===== config.mk =====
export PLATFORM = ihp-sg13g2
export DESIGN_NAME = rhd_spi_responder
export DESIGN_NICKNAME = d
export VERILOG_FILES = /design/src/rtl/rhd_spi_responder.sv
export SDC_FILE = /design/constraint.sdc
export NUM_CORES = 1
export LEC_CHECK = 0
export BUFFER_PORTS_ARGS = -buffer_cell sg13g2_buf_2
export CORE_ASPECT_RATIO = 0.7
export CORE_MARGIN = 25
export CORE_UTILIZATION = 34
export CTS_CLUSTER_SIZE = 8
export DETAILED_ROUTE_END_ITERATION = 8
export PLACE_DENSITY = 0.54
export SYNTH_ARGS = -nofsm -noshare
export SYNTH_HDL_FRONTEND = slang
export SYNTH_SLANG_ARGS = --single-unit

===== constraint.sdc =====
create_clock -name clk -period 1.9 [get_ports clk]
set_input_delay 0.19 -clock clk [delete_from_list [all_inputs] [get_ports clk]]
set_output_delay 0.19 -clock clk [all_outputs]
set_load 0.05 [all_outputs]

===== src/rtl/rhd_spi_responder.sv =====
// rhd_spi_responder: SPI command responder with a 2-frame result pipeline, register file and convert counter.
// Optional macro RHD_RESP_DDR_EN: also drive ~result on sclk rising edges (32 bits per frame).
module rhd_spi_responder #(
  parameter logic [7:0]  CHIP_ID     = 8'd4,
  parameter int unsigned NUM_RW_REGS = 22
) (
  input  logic        clk,
  input  logic        rst,
  input  logic        csn,
  input  logic        sclk,
  input  logic        copi,
  output logic        cipo,
  output logic [31:0] frame_count,
  output logic [15:0] frame_err_count,
  output logic [15:0] last_cmd
);

`ifdef RHD_RESP_DDR_EN
  localparam int unsigned TW = 32;
`else
  localparam int unsigned TW = 16;
`endif

  typedef enum logic [1:0] {IDLE, SHIFT, DONE} state_t;
  state_t state, state_nxt;

  logic [1:0]    csn_sy, sclk_sy, copi_sy;
  logic          csn_q, sclk_q;
  logic [1:0]    rst_age;
  logic          csn_fall, csn_rise, sclk_rise, sclk_fall, tx_adv, pend, start;
  logic [TW-1:0] pipe0, pipe1, tx_shift, result, load_vec;
  logic [15:0]   rx_shift, res_a;
  logic [4:0]    bit_cnt;
  logic [9:0]    sample_cnt;
  logic [7:0]    regs [NUM_RW_REGS];
  logic [7:0]    rdval;

  always_ff @(posedge clk) begin
    if (rst) begin
      csn_sy  <= '1;
      sclk_sy <= '0;
      copi_sy <= '0;
      csn_q   <= 1'b1;
      sclk_q  <= 1'b0;
      rst_age <= '0;
    end else begin
      csn_sy  <= {csn_sy[0], csn};
      sclk_sy <= {sclk_sy[0], sclk};
      copi_sy <= {copi_sy[0], copi};
      csn_q   <= csn_sy[1];
      sclk_q  <= sclk_sy[1];
      if (rst_age != 2'd3) rst_age <= rst_age + 2'd1;
    end
  end

  // Edge history holds reset levels for 3 cycles; a csn held low across reset must not look like a fall.
  assign csn_fall  = (rst_age == 2'd3) & csn_q & ~csn_sy[1];
  assign csn_rise  = ~csn_q & csn_sy[1];
  assign sclk_rise = ~sclk_q & sclk_sy[1];
  assign sclk_fall = sclk_q & ~sclk_sy[1];
  assign start     = csn_fall | pend;
`ifdef RHD_RESP_DDR_EN
  assign tx_adv = sclk_rise | sclk_fall;
`else
  assign tx_adv = sclk_fall;
`endif

  always_ff @(posedge clk) begin
    if (rst) state <= IDLE;
    else     state <= state_nxt;
  end

  always_comb begin
    state_nxt = state;
    case (state)
      IDLE:    if (start) state_nxt = SHIFT;
      SHIFT:   if (csn_rise) state_nxt = DONE;
      DONE:    state_nxt = IDLE;
      default: state_nxt = IDLE;
    endcase
  end

  always_comb begin
    rdval    = '0;
    res_a    = '0;
    result   = '0;
    load_vec = '0;
    case (rx_shift[13:8])
      6'd40:   rdval = 8'h49;
      6'd41:   rdval = 8'h4E;
      6'd42:   rdval = 8'h54;
      6'd43:   rdval = 8'h41;
      6'd44:   rdval = 8'h4E;
      6'd63:   rdval = CHIP_ID;
      default: rdval = '0;
    endcase
    for (int unsigned i = 0; i < NUM_RW_REGS; i++)
      if (rx_shift[13:8] == 6'(i)) rdval = regs[i];
    case (rx_shift[15:14])
      2'b00:   res_a = {rx_shift[13:8], sample_cnt};
      2'b01:   res_a = '0;
      2'b10:   res_a = {8'hFF, rx_shift[7:0]};
      default: res_a = {8'h00, rdval};
    endcase
`ifdef RHD_RESP_DDR_EN
    result = {res_a, ~res_a};
    // Interleave so the MSB-first shift yields A15, B15, A14, B14, ... A0, B0.
    for (int unsigned i = 0; i < 16; i++) begin
      load_vec[2*i+1] = pipe1[16+i];
      load_vec[2*i]   = pipe1[i];
    end
`else
    result   = res_a;
    load_vec = pipe1;
`endif
  end

  always_ff @(posedge clk) begin
    if (rst) begin
      cipo            <= 1'b0;
      pend            <= 1'b0;
      pipe0           <= '0;
      pipe1           <= '0;
      tx_shift        <= '0;
      rx_shift        <= '0;
      bit_cnt         <= '0;
      sample_cnt      <= '0;
      frame_count     <= '0;
      frame_err_count <= '0;
      last_cmd        <= '0;
      for (int unsigned i = 0; i < NUM_RW_REGS; i++) regs[i] <= '0;
    end else begin
      pend <= (state == DONE) && csn_fall;
      case (state)
        IDLE: if (start) begin
          bit_cnt  <= '0;
          tx_shift <= load_vec;
          cipo     <= load_vec[TW-1];
        end
        SHIFT: begin
          if (sclk_rise) begin
            rx_shift <= {rx_shift[14:0], copi_sy[1]};
            if (bit_cnt != 5'd31) bit_cnt <= bit_cnt + 5'd1;
          end
          // Refilling with the last bit makes cipo hold it once the word is exhausted.
          if (tx_adv) begin
            tx_shift <= {tx_shift[TW-2:0], tx_shift[0]};
            cipo     <= tx_shift[TW-2];
          end
        end
        DONE: begin
          if (bit_cnt == 5'd16) begin
            for (int unsigned i = 0; i < NUM_RW_REGS; i++)
              if (rx_shift[15:14] == 2'b10 && rx_shift[13:8] == 6'(i)) regs[i] <= rx_shift[7:0];
            if (rx_shift[15:14] == 2'b00) sample_cnt <= sample_cnt + 10'd1;
            pipe1       <= pipe0;
            pipe0       <= result;
            frame_count <= frame_count + 32'd1;
            last_cmd    <= rx_shift;
          end else if (frame_err_count != '1) begin
            frame_err_count <= frame_err_count + 16'd1;
          end
        end
        default: ;
      endcase
    end
  end

endmodule

After elaboration in Yosys (flattened, before gate mapping)
Memories as Yosys holds them, arrays and structs flattened.
Index checks and enable logic that the tools add are counted.
Word-level totals
  register bits after elaboration: 156
  output and inout port bits: 65
  bits of input ports: 5
  RAM bits: 176
  word-level logic and storage cells: 307
  bits in read-only memories: 0
  memories kept: 1
  bits in latches: 0
Memory list
  regs: words 22, width 8, read ports 22, clocked after memory_dff 0, write ports 22, RTL line 35  | logic [7:0] regs [NUM_RW_REGS];
Operators by class
  $mul: 0
  eq/ne operators: 41
  div/mod/pow operators: 0
  $add $sub $neg: 5
  bitwise gates (word level): 34
  order comparisons: 0
  reductions and logical operators: 36
  shift operators: 0
  mux-type cells: 171
Operator list (count)
  $mux W8: 44
  $mux W1: 114
  $eq A6 B4 Y1 const B: 8
  $pmux W16 S3: 1
  $eq A6 B5 Y1 const B: 6
  $eq A6 B6 Y1 const B: 6
  $pmux W7 S5: 1
  $add A32 B1 Y32 const B: 1
  $mux W15: 2
  $pmux W15 S2: 1
  $eq A6 B3 Y1 const B: 4
  $logic_and A1 B1 Y1: 23
  $or A1 B1 Y1: 23
  $add A16 B1 Y16 const B: 1
  $ne A16 B16 Y1 const B: 1
  $mux W5: 3
  $eq A6 B2 Y1 const B: 2
  $ne A2 B2 Y1 const B: 6
  $reduce_and A3 Y1: 4
  $add A10 B1 Y10 const B: 1
  $pmux W5 S2: 1
  $eq A2 B2 Y1 const B: 3
  $eq A6 B1 Y1 const B: 1
  $logic_not A6 Y1: 1
  15 further kinds: 29

Longest topological paths before layout
Gate-level depths: netlist of the first run.
  depth in word-level cells: 26
  depth in mapped cells: 10
  depth with buffers taken out: 5

Least setup slack after synthesis of the first run
No wires, ideal clock.
  kind: reg2reg
  from: register frame_count[4]
  to: register frame_count[30]
  period minus slack after synthesis: 1.457 ns
  cell stages (with the launch flop): 10
  arrival: 1.331 ns
  buffers on the path: 4
  data required time: 1.774 ns
  setup time: 0.126 ns
  path slack: 0.443 ns
  cells stage by stage: dfrbpq_1 -> buf_2 -> nand4_1 -> buf_1 -> nor3_2 -> nand4_1 -> buf_2 -> buf_8 -> or3_1 -> a21oi_1
Between the ends
  longest elaborated chain between the ends: 1
Ends and longest elaborated chain
  from (decl): RTL line 13  | output logic [31:0] frame_count,
  from (signal assigned): RTL line 158  | frame_count <= frame_count + 32'd1;
  $add A32 B1 Y32: RTL line 158
Every way passes these cells.
A chain may end at the register's enable or synchronous reset.

Worst setup path after layout of the first run
  from: register rx_shift[10]
  to: register pipe0[7]
Between the ends
  longest elaborated chain between the ends: 24
  elaborated cells between the ends (all ways): 45
  those cells by class: eq/ne: 21; mux: 23; reduce/logical: 1
Ends and longest elaborated chain
  from (decl): RTL line 32  | logic [15:0] rx_shift, res_a;
  from (signal assigned): RTL line 142  | rx_shift <= {rx_shift[14:0], copi_sy[1]};
  $logic_not A6 Y1: RTL line 98  | if (rx_shift[13:8] == 6'(i)) rdval = regs[i];
  $mux W8 (21 in series): RTL line 98
  $mux W8 (*): RTL line 98
  $pmux W16 S3 (*): RTL line 99  | case (rx_shift[15:14])
  to (signal assigned): RTL line 157  | pipe0 <= result;
  to (decl): RTL line 31  | logic [TW-1:0] pipe0, pipe1, tx_shift, result, load_vec;
Mark *: on every way between the ends. The rest lies on a longest branch, timed or not.

==> reports/qor.csv, run 1 <==
stage;metric;value;unit
run_status;status;finished clean;
finish;post-route cell area;0.0378;sq mm
timing;total negative slack;0;ps
routing;Pre-antenna DRT Iters;5;
floorplan;die area;0.129;sq mm
synthesis;syn_area_per_cell;15.6;sq um
critical_path;WS Path Type;flop to flop;
routing;drt total wl;79800;um
clock_tree;CTS Sinks;332;
timing;Slew Viols, Final;0;
timing;Slew HR;79.8;%
power;Sw Share;14.6;%
placed_design;placed cell area;0.0352;sq mm
critical_path;Worst path max stage delay;320;ps
synthesis;Ys Warns;2;
clock_tree;clock latency on the worst-skew pair;290;ps
routing;Metal4 WL;2020;um
critical_path;slowest stage cell, crit path;nor4_1;
power;Seq pwr share;58.4;%
power;P_int;13900;uW
routing;Metal2 WL;35400;um
power;Clk pwr share;40.4;%
worst_hold_path;Hold Crit Depth;2;
power;leakage power;3.62;uW
routing;Avg WL per Cell;31.3;um
critical_path;crit path cell chain;buf_2, nor2b_1, buf_8, buf_1, nand4_1, nand4_1, nor4_1, buf_1, a221oi_1;
grt;GRT Util Overall;7.96;%
timing;final setup fails;0;
critical_path;Crit. End Element;flop;
clock_tree;CTS Buf Count;51;
synthesis;mapped cell area;0.0323;sq mm
clock_tree;post-CTS setup buffer count;0;
routing;Routed Metal3 length;41800;um
clock_tree;clk buf depth;3;
grt;maximum number of pins on one net before global-route repair;9;
clock_tree;clock slew at reported path FFs;30;ps
timing;crit share post-route;97.0;%
grt;global route overflow;0;
routing;drc violations;0;
finish;FILL cells;5819;
timing;Clock Skew;12.3;ps
floorplan;die height;308;um
synthesis;Post-Synthesis Cells;2067;
routing;DR iter-0 viols;905;
synthesis;sequential share of the synthesized area;50.3;%
floorplan;IO Count;70;
critical_path;Crit path arrival time;1980;ps
routing;post-route ant nets;0;
routing;DR vias;15357;
power;combinational fraction of design power;1.2;%
power;P per Cell Area;430;mW/mm^2
clock_tree;htree depth;3;
floorplan;starting density of the core;34.7;%
clock_tree;TritonCTS clock tree;done;
power;switching pwr;2370;uW
critical_path;CP required;2040;ps
finish;share of cells above drive strength 1;7.72;%
timing;RSZ-0062 raised after global routing;false;
critical_path;CP Max Fanout;8;
synthesis;#FFs+latches synth;332;
finish;Area Overhead vs Synth;16.9;%
grt;initial antenna violation count;0;
timing;FMAX;543;MHz
synthesis;synth unique cells;35;
finish;Ant. Diodes;0;
placed_design;port buffer count;69;
grt;vias in the first global route;15916;
power;worst IR drop on VDD;0.0101;V
floorplan;chip width;419;um
timing;Tmin final;1840;ps
timing;max-fanout violation count;0;
clock_tree;Hold Buf Count CTS;0;
worst_hold_path;HP Class;primary input to flop;
grt;first-pass GRT wire length;119000;um
timing;final hold vios;0;
clock_tree;Root Buffer;buf_16;
routing;vias per cell;6.02;
floorplan;row count;67;
critical_path;FF-to-FF path depth;9;
timing;Worst Max-Slew Pin Slew;506;ps
flow_run;max cap viols;0;
placed_design;post-DP HPWL;63600;um
floorplan;# Taps;0;
placed_design;GPL Wtd Cong;0.570;
floorplan;total core area;0.0932;sq mm
critical_path;CP startpoint kind;flop;
finish;Final nets;2552;
cell usage in the layout (no fill, tap or decap), types with 42 or more instances in the layout:
| master | synthesis | layout |
|---|---|---|
| nand2_1 | 500 | 500 |
| dfrbpq_1 | 332 | 332 |
| tiehi | 1 | 332 |
| buf_1 | 148 | 246 |
| a21oi_1 | 241 | 241 |
| nand4_1 | 136 | 136 |
| nor2_1 | 114 | 114 |
| buf_2 | 91 | 103 |
| o21ai_1 | 82 | 82 |
| buf_16 | 5 | 57 |
| nand3_1 | 52 | 52 |
| mux2_1 | 44 | 44 |
| nor3_1 | 42 | 42 |
final timing paths:
check	from	endpoint	slack, ps
worst max-delay path	rx_shift[10]$_SDFFE_PP0P_	pipe0[7]$_SDFFE_PP0P_	60
worst min-delay path	sclk	sclk_sy[0]$_SDFF_PP0_	60
worst max register to register	rx_shift[10]$_SDFFE_PP0P_	pipe0[7]$_SDFFE_PP0P_	60
worst min register to register	sclk_sy[0]$_SDFF_PP0_	sclk_sy[1]$_SDFF_PP0_	260
per-layer routing:
layer   track usage, %  share of wire (%)
Metal4           0.157                2.5
Metal3            15.2                 52
Metal2            16.3                 44
Metal5           0.177               0.74
per-stage QoR:
step	hold slack, ps	cells	util [%]	setup slack, ps	power (uW)
floorplan	246	2398	-	443	9690
global placement	250	2494	37.8	203	9740
detailed placement	253	2494	37.8	155	9740
CTS	13.8	2552	40.5	134	16300
global route	13.4	2552	40.5	3.30	16600
finish	60.8	2552	40.5	57.9	16200
Yosys cell counts, drive strengths merged:
| cell | n | share of area (%) |
|---|---|---|
| a21o | 6 | 0.24 |
| a21oi | 241 | 6.8 |
| a221oi | 9 | 0.40 |
| a22oi | 16 | 0.54 |
| and2 | 22 | 0.62 |
| and3 | 7 | 0.27 |
| and4 | 17 | 0.76 |
| buf | 266 | 7.8 |
| dfrbpq | 332 | 50 |
| inv | 21 | 0.35 |
| mux2 | 44 | 2.5 |
| mux4 | 1 | 0.12 |
| nand2 | 508 | 11 |
| nand2b | 13 | 0.36 |
| nand3 | 52 | 1.5 |
| nand3b | 8 | 0.31 |
| nand4 | 136 | 4.6 |
| nor2 | 114 | 2.6 |
| nor2b | 23 | 0.65 |
| nor3 | 48 | 1.5 |
| nor4 | 30 | 1.3 |
| o21ai | 82 | 2.3 |
| or2 | 11 | 0.31 |
| or3 | 18 | 0.71 |
| or4 | 4 | 0.18 |
| tiehi | 1 | 0.022 |
| xnor2 | 17 | 0.76 |
| xor2 | 20 | 0.90 |
flip-flops by register name (all words and copies together) (netlist names), 2 cells and up:
name / cells
bit_cnt: 5
copi_sy: 2
csn_sy: 2
frame_count: 32
frame_err_count: 16
last_cmd: 16
load_vec: 16
pipe0: 16
regs: 176
rst_age: 2
rx_shift: 16
sample_cnt: 10
sclk_sy: 2
state: 2
tx_shift: 15
power groups by stage:
| stage | sequential [uW] | clock, uW | combinational, uW |
|---|---|---|---|
| 2_1_floorplan | 9560 | 0 | 134 |
| 3_3_place_gp | 9560 | 0 | 183 |
| 4_1_cts | 9480 | 6660 | 183 |
| 5_1_grt | 9480 | 6920 | 224 |
| 6_report | 9480 | 6570 | 193 |
| 3_5_place_dp | 9560 | 0 | 183 |
cell type report:
type	count	area [sq um]	share of cell area, %
sequential	332	16300	43.0
multi-input combinational	1447	13400	35.5
timing repair buffer	362	2990	7.91
clock buffer	57	2590	6.84
tie	332	2410	6.37
inverter	21	114	0.302
clock inverter	1	10.9	0.0288
timing repair:
action,4_1_cts,5_1_grt
resized for setup,0,1
setup endpoints to repair,0,4
hold endpoints to repair,0,0
kinds of logic after synthesis:
family	synth area share (%)
buffers and inverters	8.17
and+or+nand+nor	27.0
muxes	2.59
xor gates and xnor gates	1.66
other	0.0224
AOI/OAI and AO/OA	10.2
DFF	50.3
critical path, delay by kind of cell, from the launching register on:
| kind | cells | cell delay (ps) |
|---|---|---|
| simple gates | 4 | 750 |
| flops | 1 | 270 |
| compound gates | 1 | 100 |
| buf+inv | 4 | 580 |
(Power assumes the default switching activity.)
==> inputs of run 2 (changes only) <==
==> constraint.sdc (replaced) <==
create_clock -name clk -period 2.27 [get_ports clk]
set_input_delay 0.227 -clock clk [delete_from_list [all_inputs] [get_ports clk]]
set_output_delay 0.227 -clock clk [all_outputs]
set_load 0.05 [all_outputs]
==> run 2 against run 1 <==
Net effect: die area unchanged; fmax decreased by 9.1%; final area decreased by 1.3%; via count down 0.94%; clock skew is 4.5 ps higher; flip-flop and latch count stayed put; non-clock buffer count down 45; sequential power decreased by 16%; utilization down 0.53 points; setup slack improved by 190 ps; register-to-register slack better by 190 ps; highest routed layer unchanged.
==> reports/qor.csv, run 2 (synthesis results as in run 1) <==
stage;metric;value;unit;change
power;Seq pwr share;58.2;%;-0.2 points
timing;final hold vios;0;;unchanged
placed_design;GPL Wtd Cong;0.571;;+0.18%
routing;drc violations;0;;unchanged
critical_path;WS Path Type;flop to flop;;
grt;global route overflow;0;;unchanged
floorplan;die area;0.129;sq mm;unchanged
power;P per Cell Area;365;mW/mm^2;-15%
timing;Worst Max-Slew Pin Slew;559;ps;+52.6 ps
timing;FMAX;493;MHz;-9.1%
finish;Final nets;2507;;-1.8%
timing;RSZ-0062 raised after global routing;false;;
finish;most frequent cells in the layout;nand2_1 (500), dfrbpq_1 (332), tiehi (332);;
run_status;status;finished clean;;
clock_tree;Resize count post-CTS;0;;unchanged
routing;drt total wl;81000;um;+1.5%
timing;max-fanout violation count;0;;unchanged
floorplan;starting density of the core;34.7;%;unchanged
routing;post-route ant nets;0;;unchanged
clock_tree;CTS Buf Count;51;;unchanged
power;Clk pwr share;40.6;%;+0.2 points
routing;Pre-antenna DRT Iters;5;;unchanged
finish;Largest regs;regs (176), frame_count (32);;
grt;first-pass GRT wire length;120000;um;+0.94%
grt;vias in the first global route;15728;;-1.2%
placed_design;Placement Setup Slack;322;ps;+167 ps
finish;Multi-input gate area;0.0134;sq mm;about the same
routing;DR vias;15213;;-0.94%
placed_design;post-DP HPWL;64000;um;+0.55%
routing;vias per cell;6.07;;+0.84%
clock_tree;htree depth;3;;unchanged
clock_tree;clock latency on the worst-skew pair;290;ps;about the same
clock_tree;Root Buffer;buf_16;;
timing;Fin Hold WS;98.5;ps;+37.7 ps
power;switching pwr;2010;uW;-15%
timing;Slew HR;77.7;%;-2.1 points
finish;Most flops, register;regs;;
floorplan;IO Count;70;;unchanged
finish;FILL cells;5899;;+1.4%
flow_run;max cap viols;0;;unchanged
clock_tree;clk buf depth;3;;unchanged
finish;Largest register FFs;176;;unchanged
critical_path;CP startpoint kind;flop;;
timing;final setup fails;0;;unchanged
finish;post-route cell area;0.0373;sq mm;-1.3%
grt;GRT Util Overall;8.07;%;+0.11 points
routing;Avg WL per Cell;32.3;um;+3.3%
floorplan;die height;308;um;unchanged
placed_design;placed cell area;0.0347;sq mm;-1.4%
power;Pwr Total;13600;uW;-16%
power;worst IR drop on VDD;0.0136;V;+35%
placed_design;port buffer count;69;;unchanged
finish;Ant. Diodes;0;;unchanged
routing;DR iter-0 viols;806;;-11%
critical_path;Crit. End Element;flop;;
grt;initial antenna violation count;0;;unchanged
timing;total negative slack;0;ps;unchanged
timing;Slew Viols, Final;0;;unchanged
critical_path;CP required;2400;ps;+360 ps
floorplan;chip width;419;um;unchanged
timing;crit share post-route;89.3;%;-7.7 points
grt;maximum number of pins on one net before global-route repair;9;;unchanged
clock_tree;post-CTS setup buffer count;0;;unchanged
finish;Area Overhead vs Synth;15.4;%;
power;leakage power;3.63;uW;+0.32%
clock_tree;CTS Sinks;332;;unchanged
clock_tree;clock slew at reported path FFs;30;ps;about the same
power;Sw Share;14.8;%;+0.18 points
timing;final worst slack;243;ps;+185 ps
timing;Clock Skew;16.9;ps;+4.55 ps
power;combinational fraction of design power;1.2;%;about the same
clock_tree;TritonCTS clock tree;done;;
clock_tree;Hold Buf Count CTS;0;;unchanged
floorplan;row count;67;;unchanged
critical_path;CP Max Fanout;8;;unchanged
power;P_int;11600;uW;-16%
floorplan;total core area;0.0932;sq mm;unchanged
finish;share of cells above drive strength 1;6.90;%;-0.82 points
timing;Tmin final;2030;ps;+185 ps
critical_path;Crit path arrival time;2160;ps;+180 ps
floorplan;# Taps;0;;unchanged
finish;commonest non-fill, non-tap cell in the layout;nand2_1;;
finish;Register Area;0.0163;sq mm;unchanged
worst_hold_path;HP Class;primary input to flop;;
run 2: cell count changes in the layout (fill, tap and decap cells not counted), sizes merged:
cell / before / now
buf: 419 / 374
run 2: metrics by stage:
step / util [%] / cells
3_3_place_gp: 37.2 / 2449
6_report: 40.0 / 2507
4_1_cts: 40.0 / 2507
2_1_floorplan: - / 2398
5_1_grt: 40.0 / 2507
3_5_place_dp: 37.2 / 2449
run 2: critical path: stages, from the launching register on:
cell and delay (ps):
dfrbpq_1 240, or4_1 340, nor3_1 350, buf_1 300, nand4_1 200, nor4_1 320
a221oi_1 140
run 2: area by class of cell:
| type | count | area share, % |
|---|---|---|
| tie | 332 | 6.46 |
| timing repair buffer | 317 | 6.70 |
| multi-input combinational | 1447 | 36.0 |
| clock buffer | 57 | 6.93 |
| clock inverter | 1 | 0.0292 |
| inverter | 21 | 0.306 |
| sequential | 332 | 43.6 |
run 2: worst paths after layout:
check / start / to / slack, ps / cells after the start
setup reg to reg: bit_cnt[1]$_SDFFE_PP0P_ / pipe0[2]$_SDFFE_PP0P_ / 240 / 6
hold / removal: sclk / sclk_sy[0]$_SDFF_PP0_ / 100 / 2
setup / recovery: bit_cnt[1]$_SDFFE_PP0P_ / pipe0[2]$_SDFFE_PP0P_ / 240 / 6
hold reg to reg: copi_sy[0]$_SDFF_PP0_ / copi_sy[1]$_SDFF_PP0_ / 260 / 1
run 2: layer usage:
layer	wire (um)	GRT usage, %	vias to the layer above
Metal3	43100	15.7	370
Metal1	-	-	7793
Metal5	554	0.138	-
Metal4	2090	0.0884	30
Metal2	35300	16.3	7020
run 2: power by group through the flow:
stage	sequential, uW	clock [uW]	combinational, uW
after global routing	7930	5810	187
after CTS	7940	5580	154
final	7940	5530	162
after global placement	8000	0	153
after detailed placement	8000	0	154
after floorplan	8000	0	112
